The PDK used here is IHP SG13G2 with a modified .lib file: the timing, capacitance and power values were changed, while the .lef, .gds and wire RC files are unchanged. All results below are for the modified .lib, and differ from what the original PDK gives.

[src/rtl/scan_display_ctrl_if.sv]
// Bundle between a display producer and the 7-segment scan controller.
// master: producer side (drives en, data_in, dp_in, mask_in, load; sees load_ack and the display lines).
// slave : controller side (inverse directions).
interface scan_display_ctrl_if;
  logic        en;           // scan enable; 0 blanks the display and restarts the frame
  logic [31:0] data_in;      // digit k shows data_in[4k+3:4k]
  logic [7:0]  dp_in;        // per-digit decimal point, 1 = lit
  logic [7:0]  mask_in;      // per-digit enable, 1 = shown
  logic        load;         // capture request for data_in/dp_in/mask_in
  logic        load_ack;     // one-cycle pulse when captured data becomes active
  logic [7:0]  an;           // active-low digit enables
  logic [7:0]  seg;          // active-low segments {dp,g,f,e,d,c,b,a}
  logic [2:0]  sel;          // current digit slot
  logic        frame_start;  // one-cycle pulse on the first cycle of slot 0

  modport master (
    output en, data_in, dp_in, mask_in, load,
    input  load_ack, an, seg, sel, frame_start
  );

  modport slave (
    input  en, data_in, dp_in, mask_in, load,
    output load_ack, an, seg, sel, frame_start
  );
endinterface

[src/rtl/scan_display_ctrl.sv]
// Scan controller for an 8-digit multiplexed 7-segment display with double-buffered data.
// Ports: clk, reset (async active-low), bus (slave modport): en/data_in/dp_in/mask_in/load in;
//        load_ack/an/seg/sel/frame_start out, all registered.
module scan_display_ctrl #(
  parameter int unsigned DIV       = 50000,  // cycles per digit slot
  parameter int unsigned BLANK_CYC = 4       // dead-time cycles at the start of each slot
) (
  input  logic               clk,
  input  logic               reset,
  scan_display_ctrl_if.slave bus
);

  localparam int unsigned      CNT_W      = $clog2(DIV);
  localparam logic [CNT_W-1:0] CNT_LAST   = CNT_W'(DIV - 1);
  localparam logic [CNT_W-1:0] BLANK_LAST = CNT_W'(BLANK_CYC - 1);

  typedef enum logic [1:0] {
    IDLE  = 2'd0,
    BLANK = 2'd1,
    SHOW  = 2'd2
  } state_t;

  state_t           state, state_d;
  logic [CNT_W-1:0] cnt, cnt_d;
  logic [2:0]       sel, sel_d;

  // Shadow buffer written by producers, active buffer read by the scanner.
  logic [31:0] shadow_data, act_data;
  logic [7:0]  shadow_dp, act_dp;
  logic [7:0]  shadow_mask, act_mask;
  logic        pending;

  logic [7:0]  an_q, an_d;
  logic [7:0]  seg_q, seg_d;
  logic        ack_q;
  logic        fs_q, fs_d;

  logic        wrap;     // last cycle of slot 7 with scanning continuing
  logic        commit;   // shadow -> active this cycle
  logic [3:0]  nib;
  logic [7:0]  dec;

  // Active-low hex decode; bit 7 (dp) is replaced by the caller.
  function automatic logic [7:0] hex_to_seg(input logic [3:0] v);
    logic [7:0] s;
    case (v)
      4'h0: s = 8'hC0;
      4'h1: s = 8'hF9;
      4'h2: s = 8'hA4;
      4'h3: s = 8'hB0;
      4'h4: s = 8'h99;
      4'h5: s = 8'h92;
      4'h6: s = 8'h82;
      4'h7: s = 8'hF8;
      4'h8: s = 8'h80;
      4'h9: s = 8'h90;
      4'hA: s = 8'h88;
      4'hB: s = 8'h83;
      4'hC: s = 8'hC6;
      4'hD: s = 8'hA1;
      4'hE: s = 8'h86;
      default: s = 8'h8E;
    endcase
    return s;
  endfunction

  // Next-state logic. Dropping en lands in IDLE, which always re-enters at slot 0,
  // so even a single low cycle restarts the frame.
  always_comb begin
    state_d = state;
    cnt_d   = cnt;
    sel_d   = sel;
    wrap    = 1'b0;
    if (!bus.en) begin
      state_d = IDLE;
      cnt_d   = '0;
      sel_d   = '0;
    end else begin
      case (state)
        IDLE: begin
          state_d = BLANK;
          cnt_d   = '0;
          sel_d   = '0;
        end
        BLANK: begin
          cnt_d = cnt + 1'b1;
          if (cnt == BLANK_LAST) begin
            state_d = SHOW;
          end
        end
        SHOW: begin
          if (cnt == CNT_LAST) begin
            cnt_d   = '0;
            sel_d   = sel + 1'b1;
            state_d = BLANK;
            wrap    = (sel == 3'd7);
          end else begin
            cnt_d = cnt + 1'b1;
          end
        end
        default: begin
          state_d = IDLE;
          cnt_d   = '0;
          sel_d   = '0;
        end
      endcase
    end
  end

  // Commits only at frame boundaries so a frame never mixes buffers; in IDLE there
  // is no frame in flight, so pending data is taken immediately.
  assign commit = pending && ((state == IDLE) || wrap);

  // frame_start marks entry into BLANK of slot 0, from IDLE or from the 7->0 wrap.
  assign fs_d = ((state == IDLE) && bus.en) || wrap;

  // Output values are computed for the state being entered so that an/seg are
  // registered yet line up cycle-for-cycle with state. The active buffer only
  // changes on edges entering BLANK/IDLE, so reading it here is never stale in SHOW.
  always_comb begin
    nib   = act_data[{sel_d, 2'b00} +: 4];
    dec   = hex_to_seg(nib);
    an_d  = 8'hFF;
    seg_d = 8'hFF;
    if (state_d == SHOW) begin
      an_d  = act_mask[sel_d] ? ~(8'b1 << sel_d) : 8'hFF;
      seg_d = {~act_dp[sel_d], dec[6:0]};
    end
  end

  always_ff @(posedge clk or negedge reset) begin
    if (!reset) begin
      state <= IDLE;
      cnt   <= '0;
      sel   <= '0;
      an_q  <= 8'hFF;
      seg_q <= 8'hFF;
      ack_q <= 1'b0;
      fs_q  <= 1'b0;
    end else begin
      state <= state_d;
      cnt   <= cnt_d;
      sel   <= sel_d;
      an_q  <= an_d;
      seg_q <= seg_d;
      ack_q <= commit;
      fs_q  <= fs_d;
    end
  end

  // Last write wins in the shadow; a load coinciding with a commit keeps pending
  // set so the newer data gets its own commit at the next boundary.
  always_ff @(posedge clk or negedge reset) begin
    if (!reset) begin
      shadow_data <= '0;
      shadow_dp   <= '0;
      shadow_mask <= '0;
      pending     <= 1'b0;
    end else if (bus.load) begin
      shadow_data <= bus.data_in;
      shadow_dp   <= bus.dp_in;
      shadow_mask <= bus.mask_in;
      pending     <= 1'b1;
    end else if (commit) begin
      pending     <= 1'b0;
    end
  end

  always_ff @(posedge clk or negedge reset) begin
    if (!reset) begin
      act_data <= '0;
      act_dp   <= '0;
      act_mask <= '0;
    end else if (commit) begin
      act_data <= shadow_data;
      act_dp   <= shadow_dp;
      act_mask <= shadow_mask;
    end
  end

  assign bus.an          = an_q;
  assign bus.seg         = seg_q;
  assign bus.sel         = sel;
  assign bus.load_ack    = ack_q;
  assign bus.frame_start = fs_q;

endmodule
[src/flat_wrapper.sv]
// flat-port wrapper written by rule: the top's interface ports become plain ports
module scan_display_ctrl_flat 
#(
  parameter int unsigned DIV       = 50000,                          
  parameter int unsigned BLANK_CYC = 4                                                    
)
  (clk, reset, bus_en, bus_data_in, bus_dp_in, bus_mask_in, bus_load, bus_load_ack, bus_an, bus_seg, bus_sel, bus_frame_start);
  scan_display_ctrl_if bus_i ();
  input  logic clk;
  input  logic reset;
  input wire logic [$bits(bus_i.en)-1:0] bus_en;
  input wire logic [$bits(bus_i.data_in)-1:0] bus_data_in;
  input wire logic [$bits(bus_i.dp_in)-1:0] bus_dp_in;
  input wire logic [$bits(bus_i.mask_in)-1:0] bus_mask_in;
  input wire logic [$bits(bus_i.load)-1:0] bus_load;
  output wire logic [$bits(bus_i.load_ack)-1:0] bus_load_ack;
  output wire logic [$bits(bus_i.an)-1:0] bus_an;
  output wire logic [$bits(bus_i.seg)-1:0] bus_seg;
  output wire logic [$bits(bus_i.sel)-1:0] bus_sel;
  output wire logic [$bits(bus_i.frame_start)-1:0] bus_frame_start;
  assign bus_i.en = bus_en;
  assign bus_i.data_in = bus_data_in;
  assign bus_i.dp_in = bus_dp_in;
  assign bus_i.mask_in = bus_mask_in;
  assign bus_i.load = bus_load;
  assign bus_load_ack = bus_i.load_ack;
  assign bus_an = bus_i.an;
  assign bus_seg = bus_i.seg;
  assign bus_sel = bus_i.sel;
  assign bus_frame_start = bus_i.frame_start;
  scan_display_ctrl #(.DIV(DIV), .BLANK_CYC(BLANK_CYC)) u_core (.clk(clk), .reset(reset), .bus(bus_i));
endmodule
[config.mk]
export PLATFORM = ihp-sg13g2
export DESIGN_NAME = scan_display_ctrl_flat
export DESIGN_NICKNAME = d
export VERILOG_FILES = /design/src/rtl/scan_display_ctrl_if.sv /design/src/rtl/scan_display_ctrl.sv /design/src/flat_wrapper.sv
export SDC_FILE = /design/constraint.sdc
export NUM_CORES = 1
export LEC_CHECK = 0
export BUFFER_PORTS_ARGS = -buffer_cell sg13g2_buf_2
export CORE_MARGIN = 20
export CORE_UTILIZATION = 31
export DETAILED_ROUTE_END_ITERATION = 8
export GPL_ROUTABILITY_DRIVEN = 0
export LIB_FILES = /design/modified/sg13g2_stdcell_typ_1p20V_25C.lib
export PLACE_DENSITY = 0.47
export SYNTH_ARGS = -nofsm -noshare
export SYNTH_HDL_FRONTEND = slang
export SYNTH_SLANG_ARGS = --single-unit
export TNS_END_PERCENT = 1
[constraint.sdc]
create_clock -name clk -period 3.15 [get_ports clk]
set_input_delay 0.4725 -clock clk [delete_from_list [all_inputs] [get_ports clk]]
set_output_delay 0.4725 -clock clk [all_outputs]
set_load 0.01 [all_outputs]
[ihp-sg13g2_excerpts/config.mk]
# Excerpt of ihp-sg13g2/config.mk
# The design's config.mk overrides what is set with ?=.
export DONT_USE_CELLS += \
sg13g2_lgcp_1 \
sg13g2_sighold \
sg13g2_slgcp_1 \
sg13g2_dfrbp_2
export IO_PLACER_V ?= Metal2
export IO_PLACER_H ?= Metal3
export MIN_ROUTING_LAYER    ?= Metal2
export MAX_ROUTING_LAYER    ?= Metal5
[ihp-sg13g2_excerpts/tech.lef]
# Excerpt of ihp-sg13g2/lef/sg13g2_tech.lef
LAYER Metal2
  TYPE ROUTING ;
  DIRECTION VERTICAL ;
  PITCH 0.48 ;
  WIDTH 0.20 ;
END Metal2
LAYER Metal3
  TYPE ROUTING ;
  DIRECTION HORIZONTAL ;
  PITCH 0.42 ;
  WIDTH 0.20 ;
END Metal3
LAYER Metal4
  TYPE ROUTING ;
  DIRECTION VERTICAL ;
  PITCH 0.48 ;
  WIDTH 0.20 ;
END Metal4
LAYER Metal5
  TYPE ROUTING ;
  DIRECTION HORIZONTAL ;
  PITCH 0.42 ;
  WIDTH 0.20 ;
END Metal5
# Excerpt of ihp-sg13g2/lef/sg13g2_stdcell.lef
SITE CoreSite
  CLASS CORE ;
  SIZE 0.48 BY 3.78 ;
END CoreSite
[ihp-sg13g2_excerpts/setRC.tcl]
# Excerpt of ihp-sg13g2/setRC.tcl
# kohm/um and pF/um, for estimates until the routed wires are extracted.
set_layer_rc -layer Metal2 -resistance 2.53519E-03 -capacitance 1.69121E-04
set_layer_rc -layer Metal3 -resistance 1.54329E-03 -capacitance 1.82832E-04
set_layer_rc -layer Metal4 -resistance 6.31424E-04 -capacitance 1.66454E-04
set_layer_rc -layer Metal5 -resistance 6.84051E-04 -capacitance 8.57431E-05
set_wire_rc -signal -resistance 2.07259E-03 -capacitance 1.73072E-04
set_wire_rc -clock -resistance 2.48603E-03 -capacitance 1.44812E-04
[ihp-sg13g2_excerpts/modified/cells.lib]
/* modified .lib: these are not the original PDK's values */
/* An excerpt, not the whole library; the values are the modified ones that the flow read. Cells:
   for some kinds of gate, the type with the most instances after synthesis of the first run. Some
   cells of the worst setup path after synthesis of the first run are included. Some of that path's
   arcs have their delay table, with only the index points near the path's slews and loads. Of an
   arc's conditions, only those that set its delay on the path are kept. The other tables are
   samples, cut to their first index points. Other cells, attributes and tables are omitted. */
/* /design/modified/sg13g2_stdcell_typ_1p20V_25C.lib (modified) */
library (sg13g2_stdcell_typ_1p20V_25C) {
  delay_model : table_lookup;
  capacitive_load_unit (1,pf);
  leakage_power_unit : "1pW";
  time_unit : "1ns";
  voltage_unit : "1V";
  nom_voltage : 1.2;
  power_lut_template (POWER_7x7ds1) {
    variable_1 : input_transition_time;
    variable_2 : total_output_net_capacitance;
  }
  lu_table_template (TIMING_DELAY_7x7ds1) {
    variable_1 : input_net_transition;
    variable_2 : total_output_net_capacitance;
  }
  power_lut_template (passive_POWER_7x1ds1) {
    variable_1 : input_transition_time;
  }
  cell (sg13g2_a221oi_1) {
    area : 14.5152;
    cell_leakage_power : 127.863;
    pin (Y) {
      direction : "output";
      function : "!((A1*A2)+(B1*B2)+C1)";
      timing () {
        related_pin : "A2";
        timing_sense : negative_unate;
        timing_type : combinational;
        when : "(A1 * B1 * !B2 * !C1)";
        cell_rise (TIMING_DELAY_7x7ds1) {
          index_1 ("0.0186, 0.0966, 0.174");
          index_2 ("0.001, 0.0234, 0.039");
          values ( \
            "0.169628, 0.455139, 0.651378", \
            "0.21291, 0.500218, 0.696753", \
            "0.242313, 0.533707, 0.730556" \
          );
        }
      }
    }
    pin (A1) {
      direction : "input";
      capacitance : 0.00415317;
    }
    pin (A2) {
      direction : "input";
      capacitance : 0.00420346;
    }
    pin (B1) {
      direction : "input";
      capacitance : 0.00409434;
    }
    pin (B2) {
      direction : "input";
      capacitance : 0.00422883;
    }
    pin (C1) {
      direction : "input";
      capacitance : 0.00399826;
    }
  }
  cell (sg13g2_and2_1) {
    area : 9.072;
    cell_leakage_power : 143.114;
    pin (X) {
      direction : "output";
      function : "(A*B)";
    }
    pin (A) {
      direction : "input";
      capacitance : 0.00274596;
    }
    pin (B) {
      direction : "input";
      capacitance : 0.00273901;
    }
  }
  cell (sg13g2_and3_1) {
    area : 12.7008;
    pin (X) {
      direction : "output";
      function : "(A*B*C)";
      timing () {
        related_pin : "A";
        timing_sense : positive_unate;
        timing_type : combinational;
        cell_rise (TIMING_DELAY_7x7ds1) {
          index_1 ("0.0966, 0.174");
          index_2 ("0.001, 0.0234");
          values ( \
            "0.181333, 0.294749", \
            "0.215825, 0.331528" \
          );
        }
      }
    }
    pin (A) {
      direction : "input";
      capacitance : 0.00273858;
    }
    pin (B) {
      direction : "input";
      capacitance : 0.00271556;
    }
    pin (C) {
      direction : "input";
      capacitance : 0.00272428;
    }
  }
  cell (sg13g2_buf_1) {
    area : 7.2576;
    cell_leakage_power : 119.142;
    pin (X) {
      direction : "output";
      function : "A";
    }
    pin (A) {
      direction : "input";
      capacitance : 0.00307821;
    }
  }
  cell (sg13g2_buf_8) {
    area : 23.5872;
    pin (X) {
      direction : "output";
      function : "A";
      timing () {
        related_pin : "A";
        timing_sense : positive_unate;
        timing_type : combinational;
        cell_rise (TIMING_DELAY_7x7ds1) {
          index_1 ("0.0186, 0.0966, 0.174");
          index_2 ("0.001, 0.1872");
          values ( \
            "0.075425, 0.17376", \
            "0.126466, 0.226388", \
            "0.159673, 0.262246" \
          );
        }
      }
    }
    pin (A) {
      direction : "input";
      capacitance : 0.0116495;
    }
  }
  cell (sg13g2_dfrbpq_1) {
    area : 48.9888;
    cell_leakage_power : 566.673;
    pin (Q) {
      direction : "output";
      function : "IQ";
      timing () {
        related_pin : "CLK";
        timing_sense : non_unate;
        timing_type : rising_edge;
        cell_rise (TIMING_DELAY_7x7ds1) {
          index_1 ("0.0186, 0.0966");
          index_2 ("0.0234, 0.039");
          values ( \
            "0.225987, 0.270169", \
            "0.264896, 0.309197" \
          );
        }
      }
    }
    pin (CLK) {
      direction : "input";
      capacitance : 0.00310204;
      internal_power () {
        rise_power (passive_POWER_7x1ds1) {
          index_1 ("0.0186, 0.0966");
          values ( \
            "0.0114887, 0.0110869" \
          );
        }
      }
    }
    pin (D) {
      direction : "input";
      capacitance : 0.00158997;
    }
    pin (RESET_B) {
      direction : "input";
      capacitance : 0.00569706;
    }
    ff (IQ,IQN) {
      clear : "RESET_B'";
      clocked_on : "CLK";
      next_state : "D";
    }
  }
  cell (sg13g2_inv_1) {
    area : 5.4432;
    cell_leakage_power : 75.6038;
    pin (Y) {
      direction : "output";
      function : "!(A)";
      timing () {
        related_pin : "A";
        timing_sense : negative_unate;
        timing_type : combinational;
        cell_rise (TIMING_DELAY_7x7ds1) {
          index_1 ("0.0186, 0.0966");
          index_2 ("0.001, 0.0234, 0.039");
          values ( \
            "0.0320809, 0.132439, 0.199894", \
            "0.0621401, 0.198711, 0.268854" \
          );
        }
      }
    }
    pin (A) {
      direction : "input";
      capacitance : 0.00367034;
    }
  }
  cell (sg13g2_mux2_1) {
    area : 18.144;
    cell_leakage_power : 214.315;
    pin (X) {
      direction : "output";
      function : "(!S*A0)+(S*A1)";
      timing () {
        related_pin : "S";
        timing_sense : negative_unate;
        timing_type : combinational;
        when : "(A0 * !A1)";
        cell_fall (TIMING_DELAY_7x7ds1) {
          index_1 ("0.0186, 0.0966");
          index_2 ("0.001, 0.0234, 0.039");
          values ( \
            "0.15524, 0.229246, 0.269708", \
            "0.192631, 0.266557, 0.307156" \
          );
        }
      }
      internal_power () {
        related_pin : "S";
        rise_power (POWER_7x7ds1) {
          index_1 ("0.0186, 0.0966");
          index_2 ("0.001, 0.0234");
          values ( \
            "0.0112552, 0.0117271", \
            "0.0111419, 0.0115899" \
          );
        }
      }
    }
    pin (A0) {
      direction : "input";
      capacitance : 0.00297519;
    }
    pin (A1) {
      direction : "input";
      capacitance : 0.00308653;
    }
    pin (S) {
      direction : "input";
      capacitance : 0.00540383;
    }
  }
  cell (sg13g2_nand2_1) {
    area : 7.2576;
    cell_leakage_power : 101.557;
    pin (Y) {
      direction : "output";
      function : "!(A*B)";
    }
    pin (A) {
      direction : "input";
      capacitance : 0.00305909;
    }
    pin (B) {
      direction : "input";
      capacitance : 0.00315681;
    }
  }
  cell (sg13g2_nand3_1) {
    area : 9.072;
    pin (Y) {
      direction : "output";
      function : "!(A*B*C)";
      timing () {
        related_pin : "C";
        timing_sense : negative_unate;
        timing_type : combinational;
        cell_fall (TIMING_DELAY_7x7ds1) {
          index_1 ("0.0966, 0.174, 0.3294");
          index_2 ("0.001, 0.0234");
          values ( \
            "0.0787483, 0.212575", \
            "0.0948945, 0.237674", \
            "0.117087, 0.280658" \
          );
        }
      }
    }
    pin (A) {
      direction : "input";
      capacitance : 0.00305256;
    }
    pin (B) {
      direction : "input";
      capacitance : 0.00319006;
    }
    pin (C) {
      direction : "input";
      capacitance : 0.00315792;
    }
  }
  cell (sg13g2_nor2_1) {
    area : 7.2576;
    cell_leakage_power : 121.068;
    pin (Y) {
      direction : "output";
      function : "!(A+B)";
      timing () {
        related_pin : "A";
        timing_sense : negative_unate;
        timing_type : combinational;
        cell_rise (TIMING_DELAY_7x7ds1) {
          index_1 ("0.0186, 0.0966");
          index_2 ("0.001, 0.0234");
          values ( \
            "0.0599855, 0.247271", \
            "0.0938232, 0.291777" \
          );
        }
      }
      internal_power () {
        related_pin : "B";
        rise_power (POWER_7x7ds1) {
          index_1 ("0.0186, 0.0966, 0.174");
          index_2 ("0.001, 0.0234");
          values ( \
            "0.00324202, 0.0038484", \
            "0.00312094, 0.00348078", \
            "0.00334459, 0.00344867" \
          );
        }
      }
    }
    pin (A) {
      direction : "input";
      capacitance : 0.00310149;
    }
    pin (B) {
      direction : "input";
      capacitance : 0.00297744;
    }
  }
  cell (sg13g2_o21ai_1) {
    area : 9.072;
    cell_leakage_power : 159.566;
    pin (Y) {
      direction : "output";
      function : "!((A1+A2)*B1)";
      timing () {
        related_pin : "A2";
        timing_sense : negative_unate;
        timing_type : combinational;
        cell_rise (TIMING_DELAY_7x7ds1) {
          index_1 ("0.0186, 0.0966");
          index_2 ("0.001, 0.0234");
          values ( \
            "0.0731047, 0.270455", \
            "0.109872, 0.31499" \
          );
        }
      }
    }
    pin (A1) {
      direction : "input";
      capacitance : 0.00337155;
    }
    pin (A2) {
      direction : "input";
      capacitance : 0.0033406;
    }
    pin (B1) {
      direction : "input";
      capacitance : 0.00320963;
    }
  }
  cell (sg13g2_or4_1) {
    area : 14.5152;
    cell_leakage_power : 181.199;
    pin (X) {
      direction : "output";
      function : "(A+B+C+D)";
      timing () {
        related_pin : "A";
        timing_sense : positive_unate;
        timing_type : combinational;
        cell_rise (TIMING_DELAY_7x7ds1) {
          index_1 ("0.0186, 0.0966, 0.174");
          index_2 ("0.001, 0.0234, 0.039");
          values ( \
            "0.0668745, 0.135819, 0.179562", \
            "0.109524, 0.178317, 0.222075", \
            "0.138995, 0.209011, 0.252609" \
          );
        }
      }
    }
    pin (A) {
      direction : "input";
      capacitance : 0.00318306;
    }
    pin (B) {
      direction : "input";
      capacitance : 0.00307149;
    }
    pin (C) {
      direction : "input";
      capacitance : 0.0030312;
    }
    pin (D) {
      direction : "input";
      capacitance : 0.00293022;
    }
  }
  cell (sg13g2_xnor2_1) {
    area : 14.5152;
    cell_leakage_power : 204.505;
    pin (Y) {
      direction : "output";
      function : "!(A^B)";
      timing () {
        related_pin : "A";
        timing_sense : non_unate;
        timing_type : combinational;
        cell_rise (TIMING_DELAY_7x7ds1) {
          index_1 ("0.0186, 0.0966, 0.174");
          index_2 ("0.001, 0.0234");
          values ( \
            "0.0669072, 0.22929", \
            "0.100783, 0.268857", \
            "0.121828, 0.303031" \
          );
        }
      }
    }
    pin (A) {
      direction : "input";
      capacitance : 0.00764563;
    }
    pin (B) {
      direction : "input";
      capacitance : 0.0069201;
    }
  }
}
The following results are with the modified .lib, not the original.
; ---- Cells and area after synthesis of the first run, for the excerpt's cell types
[synth_cells_by_type]
columns = lib_cell, n, area_um2
row1 = dfrbpq_1, 136, 6662.5
row2 = mux2_1, 107, 1941.4
row3 = nor2_1, 31, 225.0
row4 = inv_1, 28, 152.4
row5 = nand2_1, 21, 152.4
row6 = a221oi_1, 15, 217.7
row7 = buf_1, 15, 108.9
row8 = o21ai_1, 14, 127.0
row9 = nand3_1, 11, 99.8
row10 = xnor2_1, 10, 145.2
row11 = and2_1, 10, 90.7
row12 = buf_8, 6, 141.5
row13 = and3_1, 3, 38.1
row14 = or4_1, 1, 14.5
row15 = other types (22), 69, 814.4
row16 = all cells, 477, 10931.5

; ---- Slew, load and delay along the worst setup path after synthesis of the first run
; No wires, ideal clock.
[synth_path_start]
kind = register to register
launch_clk_at_ns = 0.0000
[synth_path_arcs]
columns = lib_cell, pins, edges, input_transition_ns, load_pF, cell_delay_ns
row1 = dfrbpq_1, CLK to Q, rise to rise, 0.0000, 0.0259, 0.2238
row2 = and4_1, B to X, rise to rise, 0.1155, 0.0031, 0.2544
row3 = buf_1, A to X, rise to rise, 0.0602, 0.0196, 0.1651
row4 = nand3_1, C to Y, rise to fall, 0.1204, 0.0061, 0.1149
row5 = o21ai_1, A2 to Y, fall to rise, 0.0892, 0.0027, 0.1222
row6 = and3_1, A to X, rise to rise, 0.1062, 0.0118, 0.2406
row7 = buf_8, A to X, rise to rise, 0.0997, 0.0537, 0.1561
row8 = buf_8, A to X, rise to rise, 0.0580, 0.0459, 0.1251
row9 = mux2_1, S to X, rise to fall, 0.0508, 0.0041, 0.1810
row10 = a221oi_1, A2 to Y, fall to rise, 0.0433, 0.0052, 0.2376
row11 = buf_4, A to X, rise to rise, 0.1963, 0.0496, 0.2570
row12 = mux2_1, S to X, rise to fall, 0.0958, 0.0041, 0.2026
row13 = a221oi_1, A2 to Y, fall to rise, 0.0439, 0.0016, 0.1910
[synth_capture]
t_arrival_ns = 2.4716
required_ns = 2.9947
slack_ns = 0.5231

The following results are with the modified .lib, not the original.
==> results.py, run 1 <==
metrics = {
    "global_route": {
        "grt_pass1_wl_um": 29900,
        "grt_pass1_vias": 4379,
        "antenna_found_initial": 0,
        "gr-usage-all-layers_pct": 5.183,
        "overflow": 0,
        "grt_max_degree": 17,
    },
    "cts": {
        "cts_root_buf": "buf_8",
        "clockBufferDepth": 3,
        "cts_sinks": 136,
        "clkLatencyLatePin_ps": 600,
        "clkTransAtPathRegs_ps": 40,
        "tritoncts": "done",
        "cts_max_level": 5,
        "cts_made_buffers": 49,
    },
    "worst_setup_path": {
        "reg2reg_to": "u_core.bus.seg[3]$_DFF_PN1_",
        "required_ps": 3580,
        "rr_startpoint": "u_core.cnt[4]$_DFF_PN0_",
        "worst-r2r-setup-slack_ps": 150,
        "worstPathArrival_ps": 3430,
        "cpPeakStageDelay_ps": 250,
        "worst-setup-path-type": "reg -> reg",
        "path_buf_inv": 4,
        "path_delay_family": "compound AO/OA/AOI/OAI gates",
        "cp_max_fo": 7,
        "path_cells": "nor4_2, nand4_1, buf_2, nor4_2, nor2_2, a21oi_2, buf_2, a221oi_1, a21oi_1, a221oi_1, buf_2, buf_2, xnor2_1, a221oi_1",
        "cp.depth": 14,
        "r2r_cells": 14,
        "startpoint_type": "register",
        "crit_top_cell": "buf_2",
        "cp-end-kind": "register",
        "crit_slowest_cell": "nand4_1",
    },
    "placement": {
        "io_buffers": 72,
        "placed_area_sq_mm": 0.01175,
        "hpwl_um": 15030,
    },
    "layout": {
        "utilization_pct": 39.68,
        "final_cell_area_sq_mm": 0.01348,
        "layout_common_cells": "dfrbpq_1, mux2_1, buf_2",
        "fill_cells": 2068,
        "final_common_cell": "dfrbpq_1",
        "antenna_cells": 0,
        "drive_gt1_share_pct": 22.93,
        "final_nets": 709,
        "syn2layout_area_growth_pct": 23.29,
    },
    "die": {
        "die_area_sq_mm": 0.05189,
        "fp-row-count": 48,
        "core_region_area_sq_mm": 0.03397,
        "start_util_pct": 32.18,
        "die_x_um": 227.8,
        "taps": 0,
        "ioPinCount": 73,
        "die_y_um": 227.8,
    },
    "timing": {
        "fmax_ghz": 0.3331,
        "period_share_pct": 95.30,
        "final-setup-viol-count": 0,
        "fin_skew_ps": 6.862,
        "rsz0062_at_grt": "true",
        "finalSetupTns_ps": 0,
        "hold_viol": 0,
        "maxSlewHeadroom_pct": 84.79,
        "slew_violations": 0,
        "worst_pin_slew_ps": 381.4,
        "post-route-min-period_ps": 3002,
        "holdWs_ps": 95.45,
        "drv_fanout": 1,
    },
    "synthesis": {
        "synth_cell_types": 36,
        "netlist.area_leader.share_pct": 60.95,
        "avgSynthCellArea_sq_um": 22.92,
        "synth-main-ff-cell": "dfrbpq_1",
        "ys_seq_area_share_pct": 60.95,
        "ys_seq_elements": 136,
        "syn_inst": 477,
        "yosysTopAreaCell": "dfrbpq_1",
        "syn_nets": 529,
        "yosys-top-cells-area": "dfrbpq_1, mux2_1, nor2_1, a221oi_1, inv_1",
        "netlist_area_sq_mm": 0.01093,
        "yosysWarnings": 1,
    },
    "routing": {
        "dr.pass1.iters": 5,
        "via_per_inst": 6.018,
        "vias": 3990,
        "remaining_drc_errors": 0,
        "routed_wl_um": 19780,
        "drt-initial-drc-count": 175,
        "ant_nets": 0,
        "wl_per_cell_um": 29.84,
    },
    "hold_path": {
        "hold_depth": 2,
        "hp-class": "in -> reg",
        "hold_end": "u_core.shadow_dp[4]$_DFFE_PN0P_",
        "hp-start": "bus_dp_in[4]",
    },
    "power_and_ir_drop": {
        "powerDensity_mw_per_mm2": 418.7,
        "vdd_ir_drop_max_mv": 6.999,
        "power.leakage_uw": 1.377,
    },
    "run_status": {
        "violations": "fanout limit",
        "status": "finished with violations",
    },
    "job": {
        "drv_cap": 0,
    },
}
-- per-layer routing --
metal,share of wire (%),up-vias,global-route usage [%],routed length (um)
Metal5,0,-,0,0
Metal4,1.4,0,0,278
Metal3,48,53,9.127,9494
Metal2,51,1788,11.87,10010
Metal1,-,2149,-,-
-- power by group --
part | internal [uW] | switching [uW]
Clock | 1830 | 732
Sequential | 2630 | 81.1
Combinational | 226 | 135
Total | 4690 | 948
-- timing repair --
item                       in CTS  in global routing
resized for setup               2                  4
pin swaps                       2                 10
gates cloned                    0                  0
setup endpoints to repair       3                  7
hold buffers                    0                  0
setup buffers                   3                 18
-- worst max path at each step --
stage,start,to,slack [ps]
4_1_cts,u_core.cnt[0]$_DFF_PN0_,u_core.bus.seg[3]$_DFF_PN1_,10
6_report,u_core.cnt[4]$_DFF_PN0_,u_core.bus.seg[3]$_DFF_PN1_,150
5_1_grt,u_core.cnt[4]$_DFF_PN0_,u_core.bus.seg[3]$_DFF_PN1_,-110
2_1_floorplan,u_core.cnt[0]$_DFF_PN0_,u_core.bus.seg[3]$_DFF_PN1_,520
3_5_place_dp,u_core.cnt[4]$_DFF_PN0_,u_core.bus.seg[3]$_DFF_PN1_,-80
3_3_place_gp,u_core.cnt[4]$_DFF_PN0_,u_core.bus.seg[3]$_DFF_PN1_,30
-- sequential cells by signal, indices dropped and copies added (netlist names) --
name / flops
u_core.act_data: 32
u_core.shadow_data: 32
u_core.cnt: 16
u_core.act_dp: 8
u_core.act_mask: 8
u_core.bus.an: 8
u_core.bus.seg: 8
u_core.shadow_dp: 8
u_core.shadow_mask: 8
u_core.bus.sel: 3
u_core.state: 2
u_core.bus.frame_start: 1
u_core.bus.load_ack: 1
u_core.pending: 1
-- layout make-up --
cell class / instances / area (sq um) / share of cell area, %
flip-flops and latches: 136 / 6666 / 49.46
multi-input cells: 285 / 3787 / 28.10
clock buffers: 57 / 1562 / 11.59
repair buffers: 156 / 1299 / 9.639
inverters: 29 / 163.3 / 1.212
-- synth_stat cells, types with 2 or more instances --
| cell type | number |
|---|---|
| nand2b_1 | 5 |
| nor2b_2 | 3 |
| xor2_1 | 9 |
| mux2_1 | 107 |
| buf_4 | 3 |
| nor2_2 | 2 |
| and2_1 | 10 |
| inv_1 | 28 |
| buf_1 | 15 |
| a21oi_1 | 6 |
| nor2b_1 | 6 |
| nand3_1 | 11 |
| nand2_1 | 21 |
| xnor2_1 | 10 |
| dfrbpq_1 | 136 |
| nor2_1 | 31 |
| a22oi_1 | 8 |
| a21oi_2 | 3 |
| buf_8 | 6 |
| o21ai_1 | 14 |
| nor3_1 | 4 |
| nand4_1 | 6 |
| nor4_2 | 2 |
| buf_2 | 3 |
| and3_1 | 3 |
| a221oi_1 | 15 |
-- stage by stage --
stage,cells,power (uW),worst slack (ps)
2_1_floorplan,477,2974,523.1
3_3_place_gp,585,3093,33.12
3_5_place_dp,585,3095,-77.69
4_1_cts,645,5668,14.33
5_1_grt,663,5816,-107.4
6_report,663,5643,148.0
-- logic make-up (layout without fill, tap and decap cells) --
kind of cell / after synthesis / in the layout / synth area share, %
compound gates: 47 / 47 / 4.960
buf+inv: 56 / 242 / 4.432
xor+xnor: 19 / 19 / 2.523
flops: 136 / 136 / 60.95
mux: 108 / 108 / 17.94
simple gates: 111 / 111 / 9.195
No activity file was read; power rests on OpenSTA's default activity.
==> run 2: changes to the inputs <==
--- a/config.mk
+++ b/config.mk
@@ -8,6 +8,7 @@
 export BUFFER_PORTS_ARGS = -buffer_cell sg13g2_buf_2
 export CORE_MARGIN = 20
 export CORE_UTILIZATION = 31
+export CTS_BUF_LIST = sg13g2_buf_2
 export DETAILED_ROUTE_END_ITERATION = 8
 export GPL_ROUTABILITY_DRIVEN = 0
 export LIB_FILES = /design/modified/sg13g2_stdcell_typ_1p20V_25C.lib
The following results are with the modified .lib, not the original.
==> run 2 against run 1 <==
The flow still finishes with violations (fanout limit). Via count rose by 1.1%. Clock skew rose by 20 ps. Sequential share of layout area rose by 1.1 points. Global-route usage barely moved. Worst setup slack got worse by 47 ps. Total power fell by 29%. Cell area fell by 2.2%. Critical path type unchanged. Critical endpoint is now u_core.bus.seg[6]$_DFF_PN1_. Largest cell class unchanged. Highest routed layer unchanged.
==> results.py, run 2 (synthesis results as in run 1) <==
metrics = {
    "timing": {
        "fmax_ghz": 0.3280,
        "post-route-min-period_ps": 3049,
        "fin_ws_ps": 101.1,
        "maxSlewHeadroom_pct": 84.16,
        "fin_skew_ps": 26.52,
        "period_share_pct": 96.79,
        "holdWs_ps": 113.0,
        "worst_pin_slew_ps": 397.2,
        "final-setup-viol-count": 0,
        "slew_violations": 0,
        "drv_fanout": 1,
        "hold_viol": 0,
        "rsz0062_at_grt": "true",
    },
    "routing": {
        "vias": 4033,
        "drt-initial-drc-count": 142,
        "routed_wl_um": 19910,
        "dr.pass1.iters": 4,
        "via_per_inst": 5.721,
        "wl_per_cell_um": 28.24,
        "ant_nets": 0,
        "remaining_drc_errors": 0,
    },
    "worst_setup_path": {
        "cp_max_fo": 6,
        "rr_startpoint": "u_core.cnt[4]$_DFF_PN0_",
        "r2r_cells": 14,
        "worst-r2r-setup-slack_ps": 100,
        "startpoint_type": "register",
        "cp-end-kind": "register",
        "worstPathArrival_ps": 3530,
        "required_ps": 3630,
        "reg2reg_to": "u_core.bus.seg[6]$_DFF_PN1_",
        "crit_start": "u_core.cnt[4]$_DFF_PN0_",
        "worst-setup-path-type": "reg -> reg",
    },
    "placement": {
        "hpwl_um": 15030,
        "placed_area_sq_mm": 0.01175,
        "pre_cts_ws_ps": -77.69,
        "io_buffers": 72,
        "dp.cells": 585,
    },
    "cts": {
        "clockBufferDepth": 3,
        "cts_made_buffers": 49,
        "cts_sinks": 136,
        "clkLatencyLatePin_ps": 670,
        "tritoncts": "done",
        "cts_root_buf": "buf_2",
        "cts_max_level": 5,
        "clkTransAtPathRegs_ps": 80,
    },
    "layout": {
        "drive_gt1_share_pct": 22.41,
        "antenna_cells": 0,
        "final_nets": 751,
        "layout_common_cells": "buf_2, dfrbpq_1, mux2_1",
        "final_common_cell": "buf_2",
        "utilization_pct": 38.80,
        "syn2layout_area_growth_pct": 20.55,
        "final_cell_area_sq_mm": 0.01318,
        "top_regs": "u_core.act_data (32), u_core.shadow_data (32), u_core.cnt (16)",
        "stdcell_count": 705,
    },
    "power_and_ir_drop": {
        "powerDensity_mw_per_mm2": 301.9,
        "switching_share_pct": 17.32,
        "vdd_ir_drop_max_mv": 2.692,
        "p_sw_uw": 689.1,
        "power.leakage_uw": 1.376,
        "p_int_uw": 3288,
        "p_comb_share_pct": 10.1,
        "clkPwrFrac_pct": 22.3,
        "p_seq_share_pct": 67.6,
    },
    "die": {
        "core_region_area_sq_mm": 0.03397,
        "die_y_um": 227.8,
        "start_util_pct": 32.18,
        "fp-row-count": 48,
        "die_area_sq_mm": 0.05189,
        "ioPinCount": 73,
        "die_x_um": 227.8,
        "taps": 0,
    },
    "job": {
        "drv_cap": 0,
    },
    "run_status": {
        "status": "finished with violations",
        "violations": "fanout limit",
    },
    "global_route": {
        "antenna_found_initial": 0,
        "gr-usage-all-layers_pct": 5.138,
        "grt_pass1_wl_um": 30050,
        "grt_max_degree": 17,
        "overflow": 0,
        "grt_pass1_vias": 4515,
    },
    "hold_path": {
        "hp-class": "in -> async",
    },
}
==> run 2: worst max-delay path, cell delays in order, from the launching register on <==
cell and delay [ps]:
dfrbpq_2 230, nor4_2 230, nand4_1 240, buf_2 210, nor4_2 190, nor2_2 120, a21oi_2 250, buf_1 200
a22oi_1 130, a21oi_1 210, a221oi_1 140, buf_2 230, buf_1 130, and2_1 130, a221oi_1 230
==> run 2: layout make-up <==
| type | count | area (sq um) |
|---|---|---|
| Inverter | 29 | 163.3 |
| Fill cell | 2099 | 20790 |
| Sequential cell | 136 | 6666 |
| Timing Repair Buffer | 198 | 2045 |
| Clock buffer | 57 | 517.1 |
| Multi-Input combinational cell | 285 | 3787 |
==> run 2: how the worst max path moves through the flow <==
| stage | slack, ps | endpoint |
|---|---|---|
| 3_5_place_dp | -80 | u_core.bus.seg[3]$_DFF_PN1_ |
| 5_1_grt | -140 | u_core.bus.seg[1]$_DFF_PN1_ |
| 2_1_floorplan | 520 | u_core.bus.seg[3]$_DFF_PN1_ |
| 4_1_cts | 0.2 | u_core.bus.seg[5]$_DFF_PN1_ |
| 6_report | 100 | u_core.bus.seg[6]$_DFF_PN1_ |
| 3_3_place_gp | 30 | u_core.bus.seg[3]$_DFF_PN1_ |
==> run 2: power groups by stage <==
| stage | sequential (uW) | combinational (uW) | clock [uW] |
|---|---|---|---|
| after floorplan | 2710 | 268 | 0 |
| after global placement | 2750 | 345 | 0 |
| after detailed placement | 2750 | 348 | 0 |
| after CTS | 2700 | 390 | 913 |
| after global routing | 2700 | 432 | 1000 |
| final | 2690 | 400 | 888 |
==> run 2: per-layer routing <==
layer / vias to the layer above / track usage (%) / wire length [um]
Metal4: 0 / 0 / 136
Metal3: 31 / 9.120 / 9503
Metal1: 2219 / - / -
Metal2: 1783 / 11.67 / 10270
Metal5: - / 0 / 0
==> run 2: repair_timing <==
action                                  4_1_cts  5_1_grt
endpoints found under the hold margin        45        4
resized for setup                             2        4
setup buffers                                 3       11
gates cloned                                  0        0
pin swaps                                     3        8
endpoints found under the setup margin        4        7
hold buffers                                 45        4
==> run 2: metrics by stage <==
| step | total power (uW) | setup TNS [ps] |
|---|---|---|
| after floorplan | 2974 | 0 |
| after global placement | 3093 | 0 |
| after detailed placement | 3095 | -109.2 |
| after CTS | 3998 | 0 |
| after global routing | 4138 | -629.7 |
| final | 3979 | 0 |
==> run 3: changes to the inputs <==
--- a/config.mk
+++ b/config.mk
@@ -6,6 +6,7 @@
 export NUM_CORES = 1
 export LEC_CHECK = 0
 export BUFFER_PORTS_ARGS = -buffer_cell sg13g2_buf_2
+export CORE_ASPECT_RATIO = 1.75
 export CORE_MARGIN = 20
 export CORE_UTILIZATION = 31
 export CTS_BUF_LIST = sg13g2_buf_2
@@ -13,6 +14,7 @@
 export GPL_ROUTABILITY_DRIVEN = 0
 export LIB_FILES = /design/modified/sg13g2_stdcell_typ_1p20V_25C.lib
 export PLACE_DENSITY = 0.47
+export REMOVE_ABC_BUFFERS = 1
 export SYNTH_ARGS = -nofsm -noshare
 export SYNTH_HDL_FRONTEND = slang
 export SYNTH_SLANG_ARGS = --single-unit
The following results are with the modified .lib, not the original.
==> run 3 against run 2 <==
The run still ends with fanout limit unresolved. Wire length decreased by 1.7%. Combinational power grew 2%. Non-clock buffer count fell by 7. Sequential power is essentially flat. Critical path depth is 1 lower. Register-to-register slack better by 70 ps. Clock power decreased by 0.9%. Sequential cell count did not move. Hold slack improved by 52 ps. Fmax up 2.3%. Clock skew up 4.7 ps. Critical path type unchanged.
==> results.py, run 3 (synthesis results as in run 1) <==
metrics = {
    "global_route": {
        "antenna_found_initial": 0,
        "grt_pass1_vias": 4348,
        "overflow": 0,
        "gr-usage-all-layers_pct": 5.069,
        "grt_max_degree": 17,
        "grt_pass1_wl_um": 29710,
    },
    "worst_setup_path": {
        "worst-setup-path-type": "reg -> reg",
        "cpPeakStageDelay_ps": 310,
        "cp_max_fo": 8,
        "startpoint_type": "register",
        "worst-r2r-setup-slack_ps": 170,
        "required_ps": 3650,
        "crit_slowest_cell": "o21ai_1",
        "path_delay_family": "compound AO/OA/AOI/OAI gates",
        "r2r_cells": 13,
        "path_buf_inv": 3,
        "cp-end-kind": "register",
        "reg2reg_to": "u_core.bus.seg[6]$_DFF_PN1_",
        "worstPathArrival_ps": 3480,
        "path_cells": "nor4_2, nand4_1, buf_1, nor4_2, nor2_2, a21oi_2, buf_2, a221oi_1, o21ai_1, buf_2, or2_2, o21ai_1, a221oi_1",
        "rr_startpoint": "u_core.cnt[7]$_DFF_PN0_",
    },
    "timing": {
        "drv_fanout": 1,
        "hold_viol": 0,
        "maxSlewHeadroom_pct": 82.83,
        "rsz0062_at_grt": "true",
        "slew_violations": 0,
        "final-setup-viol-count": 0,
        "fin_skew_ps": 31.25,
        "fmax_ghz": 0.3356,
        "post-route-min-period_ps": 2980,
        "fin_ws_ps": 170.0,
        "period_share_pct": 94.60,
        "worst_pin_slew_ps": 430.6,
    },
    "layout": {
        "antenna_cells": 0,
        "stdcell_count": 698,
        "syn2layout_area_growth_pct": 20.40,
        "final_cell_area_sq_mm": 0.01316,
        "utilization_pct": 37.83,
        "fill_cells": 2142,
        "top_regs": "u_core.act_data (32), u_core.shadow_data (32), u_core.cnt (16)",
        "final_common_cell": "buf_2",
        "layout_common_cells": "buf_2, dfrbpq_1, mux2_1",
        "final_nets": 744,
        "drive_gt1_share_pct": 23.64,
    },
    "placement": {
        "dp.cells": 583,
        "hpwl_um": 15060,
        "io_buffers": 72,
        "pre_cts_ws_ps": 46.46,
        "placed_area_sq_mm": 0.01173,
    },
    "cts": {
        "clkTransAtPathRegs_ps": 70,
        "cts_root_buf": "buf_2",
        "clockBufferDepth": 3,
        "tritoncts": "done",
        "clkLatencyLatePin_ps": 670,
        "cts_sinks": 136,
        "cts_made_buffers": 49,
        "cts_max_level": 5,
    },
    "die": {
        "core_region_area_sq_mm": 0.03479,
        "die_x_um": 182.0,
        "ioPinCount": 73,
        "fp-row-count": 65,
        "die_area_sq_mm": 0.05248,
        "start_util_pct": 31.42,
        "die_y_um": 288.4,
        "taps": 0,
    },
    "routing": {
        "remaining_drc_errors": 0,
        "wl_per_cell_um": 28.04,
        "vias": 4060,
        "drt-initial-drc-count": 139,
        "wl_metal4_um": 431,
        "via_per_inst": 5.817,
        "metal3_length_um": 8052,
        "wl_metal2_um": 11090,
        "routed_wl_um": 19570,
        "dr.pass1.iters": 4,
        "ant_nets": 0,
    },
    "power_and_ir_drop": {
        "power.leakage_uw": 1.432,
        "total_power_uw": 3975,
        "p_seq_share_pct": 67.6,
        "powerDensity_mw_per_mm2": 302.0,
        "clkPwrFrac_pct": 22.1,
        "vdd_ir_drop_max_mv": 3.472,
        "p_comb_share_pct": 10.2,
        "switching_share_pct": 17.13,
        "p_sw_uw": 680.8,
        "p_int_uw": 3292,
    },
    "run_status": {
        "status": "finished with violations",
        "violations": "fanout limit",
    },
    "hold_path": {
        "hp-class": "in -> async",
    },
    "job": {
        "drv_cap": 0,
    },
}
==> run 3: cell count changes in the layout (fill, tap and decap cells not counted), moves of 2 or more <==
| cell | change |
|---|---|
| buf_1 | -15 |
| buf_2 | +5 |
| buf_4 | +3 |
| dfrbpq_1 | +2 |
| dfrbpq_2 | -2 |
==> run 3: how the worst max path moves through the flow <==
stage | from | to | slack, ps | cells past startpoint
2_1_floorplan | u_core.cnt[0]$_DFF_PN0_ | u_core.bus.seg[0]$_DFF_PN1_ | -40 | 8
3_3_place_gp | bus_en | u_core.bus.seg[2]$_DFF_PN1_ | 110 | 13
3_5_place_dp | bus_en | u_core.bus.seg[5]$_DFF_PN1_ | 50 | 12
4_1_cts | u_core.cnt[4]$_DFF_PN0_ | u_core.bus.seg[5]$_DFF_PN1_ | 40 | 11
5_1_grt | u_core.cnt[5]$_DFF_PN0_ | u_core.bus.seg[6]$_DFF_PN1_ | -130 | 13
6_report | u_core.cnt[7]$_DFF_PN0_ | u_core.bus.seg[6]$_DFF_PN1_ | 170 | 13
==> run 3: cell type report <==
type / instances / area, sq um / area share (%)
timing repair buffer: 191 / 2032 / 15.44
clock buffer: 57 / 517.1 / 3.929
sequential: 136 / 6662 / 50.62
multi-input combinational: 285 / 3785 / 28.76
inverter: 29 / 165.1 / 1.254
==> run 3: through the flow <==
| stage | setup TNS [ps] | hold slack, ps |
|---|---|---|
| after floorplan | -86.11 | 277.7 |
| after global placement | 0 | 291.1 |
| after detailed placement | 0 | 295.6 |
| after CTS | 0 | 3.034 |
| after global routing | -481.6 | 104.8 |
| final | 0 | 164.7 |
==> run 3: layer usage <==
layer / vias up / share of wire, % / track usage [%]
Metal1: 2200 / - / -
Metal2: 1793 / 57 / 13.57
Metal3: 67 / 41 / 7.368
Metal4: 0 / 2.2 / 0.03375
Metal5: - / 0 / 0
==> run 3: power by group through the flow <==
stage               combinational [uW]  clock [uW]  sequential, uW
floorplan                          256           0            2710
global placement                   347           0            2750
detailed placement                 354           0            2740
CTS                                389         900            2690
global route                       441         989            2700
finish                             407         880            2690
==> run 3: what timing repair did <==
action / CTS / global route
hold buffers: 37 / 11
endpoints found under the setup margin: 1 / 7
pin swaps: 1 / 7
resized for setup: 0 / 9
setup buffers: 1 / 9
endpoints found under the hold margin: 37 / 11
==> run 3: worst reg2reg max path: stages (launching register included) <==
cell and delay [ps]:
dfrbpq_1 240, nor4_2 250, nand4_1 240, buf_1 190, nor4_2 180, nor2_2 110, a21oi_2 300, buf_2 230
a221oi_1 120, o21ai_1 310, buf_2 280, or2_2 130, o21ai_1 70, a221oi_1 190
